[src/rtl/instr_fetch_unit.sv]
// Fetch stage: owns the PC, requests program memory, latches the returned word
// into the instruction register and hands it to the controller over valid/ack.
module instr_fetch_unit #(
   parameter int ADDR_W   = 8,
   parameter int INSTR_W  = 12,
   parameter int RESET_PC = 0,
   parameter int MAX_WAIT = 15
) (
   input  logic                 clk,
   input  logic                 rst,
   output logic [ADDR_W-1:0]    mem_addr,
   output logic                 mem_req,
   input  logic [INSTR_W-1:0]   mem_data,
   input  logic                 mem_ready,
   output logic [3:0]           opcode,
   output logic [INSTR_W-5:0]   operand,
   output logic                 instr_valid,
   input  logic                 instr_ack,
   input  logic                 branch_en,
   input  logic [ADDR_W-1:0]    branch_target,
   input  logic                 halt,
   output logic [ADDR_W-1:0]    pc,
   output logic                 halted,
   output logic                 fault
);

   localparam int                WAIT_W    = $clog2(MAX_WAIT + 1);
   localparam logic [WAIT_W-1:0] WAIT_LAST = WAIT_W'(MAX_WAIT - 1);

   typedef enum logic [1:0] {
      FETCH,
      VALID,
      HALTED
   } state_t;

   state_t               state;
   logic [INSTR_W-1:0]   ir;
   logic [WAIT_W-1:0]    wait_cnt;

   // NOTE: all state lives in one clocked block using non-blocking assignments,
   // so every branch reads the pre-edge values of pc, wait_cnt and state.
   always_ff @(posedge clk) begin
      if (rst) begin
         state    <= FETCH;
         pc       <= ADDR_W'(RESET_PC);
         ir       <= '0;
         wait_cnt <= '0;
         fault    <= 1'b0;
      end else begin
         case (state)
            FETCH: begin
               if (mem_ready) begin
                  ir       <= mem_data;
                  pc       <= pc + ADDR_W'(1);
                  wait_cnt <= '0;
                  state    <= VALID;
               end else begin
                  wait_cnt <= wait_cnt + WAIT_W'(1);
                  // MAX_WAIT-th consecutive non-ready cycle trips the fault
                  if (wait_cnt == WAIT_LAST) begin
                     fault <= 1'b1;
                     state <= HALTED;
                  end
               end
            end
            VALID: begin
               if (instr_ack) begin
                  // Branch still redirects pc when halt wins the state decision
                  if (branch_en) pc <= branch_target;
                  state <= halt ? HALTED : FETCH;
               end
            end
            HALTED: state <= HALTED;
            default: state <= FETCH;
         endcase
      end
   end

   assign mem_req     = (state == FETCH);
   assign instr_valid = (state == VALID);
   assign halted      = (state == HALTED);
   assign mem_addr    = pc;
   assign opcode      = ir[INSTR_W-1 -: 4];
   assign operand     = ir[INSTR_W-5:0];

endmodule

[config.mk]
export PLATFORM = ihp-sg13g2
export DESIGN_NAME = instr_fetch_unit
export DESIGN_NICKNAME = d
export VERILOG_FILES = /design/src/rtl/instr_fetch_unit.sv
export SDC_FILE = /design/constraint.sdc
export NUM_CORES = 1
export LEC_CHECK = 0
export ABC_AREA = 1
export ABC_CLOCK_PERIOD_IN_PS = 1000
export BUFFER_PORTS_ARGS = -buffer_cell sg13g2_buf_2
export CAP_MARGIN = 20
export CELL_PAD_IN_SITES_DETAIL_PLACEMENT = 0
export CELL_PAD_IN_SITES_GLOBAL_PLACEMENT = 1
export CORE_MARGIN = 17
export CORE_UTILIZATION = 34
export CTS_BUF_LIST = sg13g2_buf_16
export CTS_CLUSTER_DIAMETER = 100
export CTS_CLUSTER_SIZE = 7
export DETAILED_ROUTE_END_ITERATION = 7
export HOLD_SLACK_MARGIN = 0.05
export PLACE_DENSITY_LB_ADDON = 0.1
export SYNTH_ARGS = -nofsm -noshare
export SYNTH_HDL_FRONTEND = slang
export SYNTH_SLANG_ARGS = --single-unit
[constraint.sdc]
create_clock -name clk -period 1 [get_ports clk]
set_input_delay 0.1 -clock clk [delete_from_list [all_inputs] [get_ports clk]]
set_output_delay 0.1 -clock clk [all_outputs]
set_load 0.02 [all_outputs]
==> impl_metrics.tcl, run 1 <==
set metrics [dict create \
    clockPowerShare_pct 33.6 \
    synth_xor_area_share_pct 0 \
    clk_root_buffer_cell "buf_16" \
    drv_slew 0 \
    dr.max_layer_used "Metal4" \
    synth.distinct_cells 26 \
    drv_fanout 0 \
    tap_cells 0 \
    vias 1295 \
    viasPerCell 4.81 \
    grt_overflow_total 0 \
    seq_power_share_pct 52.1 \
    ant_nets 0 \
    routabilityCongestion 0.482 \
    period_minus_slack_ns 0.971 \
    ys_seq_area_share_pct 51.9 \
    avgSynthCellArea_sq_um 14.7 \
    dp_hpwl_um 4290 \
    p_switching_mw 0.608 \
    min_from "branch_target[0]" \
    synth_comb_area_leader "compound AO/OA/AOI/OAI gates" \
    die_w_um 121 \
    dp.cells 261 \
    die_h_um 121 \
    ys_ff_latch 27 \
    synth-main-ff-cell "dfrbpq_1" \
    detail_route.wl_per_cell_um 19.9 \
    io_pins 58 \
    htree_levels 2 \
    synth_top_area_share_pct 51.9 \
    synthTopCellsByCount "27 x dfrbpq_1, 26 x a21oi_1, 26 x inv_1" \
    fin_area_sq_mm 0.00358 \
    layout-area-overhead-vs-synth_pct 40.5 \
    path_buf_inv 3 \
    dr.pass1.iters 4 \
    maxSlewHeadroom_pct 92.8 \
    layout.nets 296 \
    cp_num_cells 9 \
    ys.warnings.count 1 \
    cap_violations 0 \
    crit_required_ns 1.01 \
    muxShareOfSynthArea_pct 0 \
    wl_metal3_um 2510 \
    synth-compound-area-share_pct 21.4 \
    core.rowCount 22 \
    reg2reg_slack_ns 0.03 \
    finalSetupViolCount 0 \
    clock.fmax_mhz 1030 \
    critical_path.endpoint "mem_addr[3]" \
    crit_start "state[1]" \
    worst_slew_pin_slew_ns 0.181 \
    ys_top_cells_by_area "dfrbpq_1 52%, a21oi_1 9.3%, o21ai_1 8.5%" \
    grt_pass1_vias 1390 \
    clk_pin_slew_ns 0.02 \
    power.leakage_nw 236 \
    vdd_drop_max_v 0.00457 \
    synthCells 173 \
    cpPeakStageDelay_ns 0.19 \
    status "complete, no violations" \
    antenna_cells 0 \
    reg2reg_depth 9 \
    clkLatencyLatePin_ns 0.13 \
    wl_metal4_um 27 \
    yosys.area.top_type "dfrbpq_1" \
    drc 0 \
    rsz0062_at_grt "yes" \
    grt_usage_pct 5.16 \
    p_comb_share_pct 14.4 \
    r2r_end "mem_addr[3]" \
    syn-cell-area_sq_mm 0.00255 \
    worstSetupEndpointType "register" \
    fin_crit_sh_pct 97.1 \
    wirelength_metal2_um 2820 \
    die_area_sq_mm 0.0145 \
    portBuffers 57 \
    drt_iter0_drc 52 \
    arrival_ns 0.98 \
    synth.most_common_cell "dfrbpq_1" \
    finalSetupTns_ns 0 \
    grt_pass1_wl_um 8290 \
    cp-start-kind "register" \
    start_util_pct 35.7 \
    cellPowerDensity_mw_per_mm2 866 \
    drive_gt1_share_pct 33.1 \
    core_sq_mm 0.00715 \
    cp_top_family "simple AND/OR/NAND/NOR gates" \
    timing.rr.start "state[1]" \
    finalNonFillerCells 269 \
    slowest_stage "dfrbpq_2" \
    drt-total-wl_um 5360 \
    layout_setup_ws_ns 0.0291 \
    timing_hold_violations_final 0 \
    dp_slack_ns -0.0325 \
    synth-simple-area-share_pct 16.0 \
    place_area_sq_mm 0.00329 \
    intPower_mw 2.49 \
    cts_tree "built" \
    worstPathMaxFanout 7 \
    clkSinkCount 27 \
    crit_chain "inv_2, nand2_2, o21ai_1, nand2_2, buf_4, inv_8, o21ai_1, nand2b_1, a21oi_2" \
    crit_type "register to register" \
    cts-buffers-inserted 5 \
    p_sw_share_pct 19.6 \
    grt_max_degree 9 \
    total_power_mw 3.10 \
    skew_ns 0.000857 \
    clk_path_buf_depth 2 \
    hold_path.class "primary input to register" \
    antenna_found_initial 0 \
]
## cells by family (layout without fill, tap and decap cells)
| group | count (synthesis) | after routing |
|---|---|---|
| AO/OA/AOI/OAI | 57 | 57 |
| AND/OR/NAND/NOR | 46 | 46 |
| other | 1 | 27 |
| flip-flops | 27 | 27 |
| buffers and inverters | 42 | 112 |
## flip-flops by register name, summed over array words and instances (netlist names)
name	cells
fault	1
ir	12
mem_addr	8
state	2
wait_cnt	4
## per-stage QoR
stage	hold WS (ns)	util [%]
after floorplan	0.206	-
after global placement	0.275	46.1
after detailed placement	0.277	46.1
after CTS	0.135	49.7
after global routing	0.149	50.1
final	0.146	50.1
## area by class of cell
class / instances / area [sq um]
fill: 456 / 3570
sequential: 27 / 1330
multi-input combinational: 103 / 960
timing repair buffer: 77 / 684
clock buffer: 5 / 227
tie: 27 / 196
inverter: 29 / 176
clock inverter: 1 / 5.44
## repair_timing
action	in CTS	in global routing
pin swaps	1	3
setup endpoints to repair	6	11
hold buffers	0	0
setup buffers	2	0
gates resized for setup	1	7
## layer usage
metal,track usage [%],vias to the layer above
Metal1,-,744
Metal3,8.83,4
Metal2,12.2,547
Metal5,0,-
Metal4,0,0
## tightest hold or removal path, stage by stage
cell,delay [ns]
buf_2,0.06
nand2_1,0.04
a21oi_1,0.05
## layout by cell type (no fill, tap or decap), types with 2 or more instances in the layout
| master | netlist | layout |
|---|---|---|
| nand3_1 | 2 | 2 |
| inv_2 | 2 | 3 |
| inv_1 | 26 | 26 |
| buf_16 | 0 | 5 |
| dfrbpq_2 | 0 | 4 |
| a21oi_1 | 26 | 25 |
| buf_1 | 12 | 14 |
| tiehi | 1 | 27 |
| dfrbpq_1 | 27 | 23 |
| a21oi_2 | 2 | 3 |
| nor2b_1 | 2 | 2 |
| nand2b_1 | 4 | 4 |
| nand2b_2 | 2 | 2 |
| a21o_1 | 3 | 3 |
| o21ai_1 | 24 | 24 |
| nor2_1 | 9 | 9 |
| nand2_2 | 6 | 6 |
| buf_4 | 0 | 2 |
| buf_2 | 1 | 61 |
| nand2_1 | 15 | 15 |
## worst min path at each step
stage	endpoint	depth (start not counted)
finish	mem_addr[0]	3
global route	mem_addr[0]	3
CTS	mem_addr[0]	3
detailed placement	fault	2
global placement	ir[5]	2
floorplan	mem_addr[0]	2
## power by group through the flow
stage	clock (mW)	sequential, mW	combinational, mW
6_report	1.04	1.61	0.445
5_1_grt	1.10	1.62	0.496
4_1_cts	1.06	1.61	0.440
3_5_place_dp	0	1.62	0.428
3_3_place_gp	0	1.62	0.431
2_1_floorplan	0	1.67	0.209
Note: power is estimated with default switching activity, not from simulation.
==> run 2: changes to the inputs <==
- BUFFER_PORTS_ARGS: -buffer_cell sg13g2_buf_2 -> -buffer_cell sg13g2_buf_4
==> impl_metrics.tcl, run 2 (synthesis gave the netlist of run 1 again) <==
set metrics [dict create \
    grt_pass1_wl_um 8310 \
    crit_chain "inv_2, nand2_2, o21ai_1, nand2_2, buf_1, a21oi_1, o21ai_1, a21oi_1" \
    cp-start-kind "register" \
    antenna_found_initial 0 \
    dp.cells 260 \
    path_buf_inv 2 \
    cellPowerDensity_mw_per_mm2 809 \
    layout.nets 300 \
    finalSetupTns_ns 0 \
    worst_slew_pin_slew_ns 0.189 \
    cts_tree "built" \
    status "complete, no violations" \
    drv_fanout 0 \
    clkSinkCount 27 \
    final_common_cell "buf_4" \
    clkLatencyLatePin_ns 0.13 \
    crit_required_ns 1.01 \
    grt_pass1_vias 1386 \
    crit_type "register to register" \
    core.rowCount 22 \
    grt_usage_pct 5.21 \
    largest_reg_flops 12 \
    arrival_ns 0.97 \
    drc 0 \
    start_util_pct 35.7 \
    crit_start "state[1]" \
    tap_cells 0 \
    skew_ns 0.00168 \
    timing.rr.start "state[1]" \
    layout-area-overhead-vs-synth_pct 52.8 \
    drive_gt1_share_pct 31.5 \
    clk_pin_slew_ns 0.02 \
    die_h_um 121 \
    vdd_drop_max_v 0.00657 \
    slowest_stage "dfrbpq_2" \
    portBuffers 57 \
    cp_top_family "compound AO/OA/AOI/OAI gates" \
    worstPathMaxFanout 5 \
    grt_overflow_total 0 \
    drt_iter0_drc 38 \
    die_w_um 121 \
    io_pins 58 \
    reg2reg_depth 8 \
    cp_num_cells 8 \
    detail_route.wl_per_cell_um 19.3 \
    viasPerCell 4.74 \
    total_power_mw 3.15 \
    r2r_end "mem_addr[5]" \
    cpPeakStageDelay_ns 0.18 \
    core_sq_mm 0.00715 \
    rsz0062_at_grt "yes" \
    finalNonFillerCells 273 \
    power.leakage_nw 228 \
    die_area_sq_mm 0.0145 \
    grt_max_degree 9 \
    drv_slew 0 \
    period_minus_slack_ns 0.965 \
    worstSetupEndpointType "register" \
    clk_root_buffer_cell "buf_16" \
    largest-register "ir" \
    post-route-util_pct 54.5 \
    timing_hold_violations_final 0 \
    cts_hold_buf 0 \
    routabilityCongestion 0.498 \
    critical_path.endpoint "mem_addr[5]" \
    htree_levels 2 \
    clock.fmax_mhz 1040 \
    finalSetupViolCount 0 \
    layout_common_cells "57 x buf_4, 27 x tiehi, 26 x inv_1" \
    maxSlewHeadroom_pct 92.5 \
    cts-buffers-inserted 5 \
    dp_hpwl_um 4340 \
    clk_path_buf_depth 2 \
    ant_nets 0 \
    antenna_cells 0 \
    hold_path.class "primary input to register" \
    fin_crit_sh_pct 96.5 \
    cap_violations 0 \
    drt-total-wl_um 5270 \
    vias 1294 \
    dr.pass1.iters 3 \
    reg2reg_slack_ns 0.03 \
]
==> run 2: changes by cell type in the layout (fill, tap and decap cells not counted), sizes merged <==
cell / delta
buf: +4
==> run 2: final cells by class <==
cell class,instances,area (sq um)
multi-input combinational,103,960
clock inverter,1,5.44
inverter,29,169
timing repair buffer,81,1010
sequential,27,1330
clock buffer,5,227
fill,428,3250
tie,27,196
==> run 2: stage by stage <==
step,hold WS [ns],worst slack [ns],instance area [sq um]
after floorplan,0.206,-0.0172,2740
after global placement,0.279,0.0353,3600
after detailed placement,0.278,0.0137,3600
after CTS,0.131,0.00277,3830
after global routing,0.140,-0.0445,3890
final,0.139,0.0349,3890
==> run 2: what timing repair did <==
action                     in CTS  in global routing
setup buffers                   0                  7
gates resized for setup         0                  5
setup endpoints to repair       0                 11
==> run 2: worst min-delay path by stage <==
stage / start / end / slack, ns / cells past startpoint
after floorplan: branch_target[0] / mem_addr[0] / 0.21 / 2
after CTS: branch_target[0] / mem_addr[0] / 0.13 / 3
final: branch_target[0] / mem_addr[0] / 0.14 / 3
after global placement: ir[4] / ir[4] / 0.28 / 2
after global routing: branch_target[0] / mem_addr[0] / 0.14 / 3
after detailed placement: branch_target[0] / mem_addr[0] / 0.28 / 3
==> run 2: where the power goes <==
part | total [mW] | switching [mW] | internal (mW)
registers | 1.62 | 0.0344 | 1.58
logic | 0.503 | 0.266 | 0.237
clock network | 1.03 | 0.300 | 0.731
total | 3.15 | 0.600 | 2.55
==> run 2: metal layers <==
layer	vias up	wire [um]	global-route usage, %
Metal1	751	-	-
Metal2	539	2610	11.6
Metal3	4	2660	9.40
Metal4	0	7	0
Metal5	-	0	0
==> run 2: worst reg2reg max path: stages (launching register included) <==
cell and delay, ns:
dfrbpq_2 0.18, inv_2 0.04, nand2_2 0.06, o21ai_1 0.12, nand2_2 0.13, buf_1 0.11
a21oi_1 0.07, o21ai_1 0.06, a21oi_1 0.06
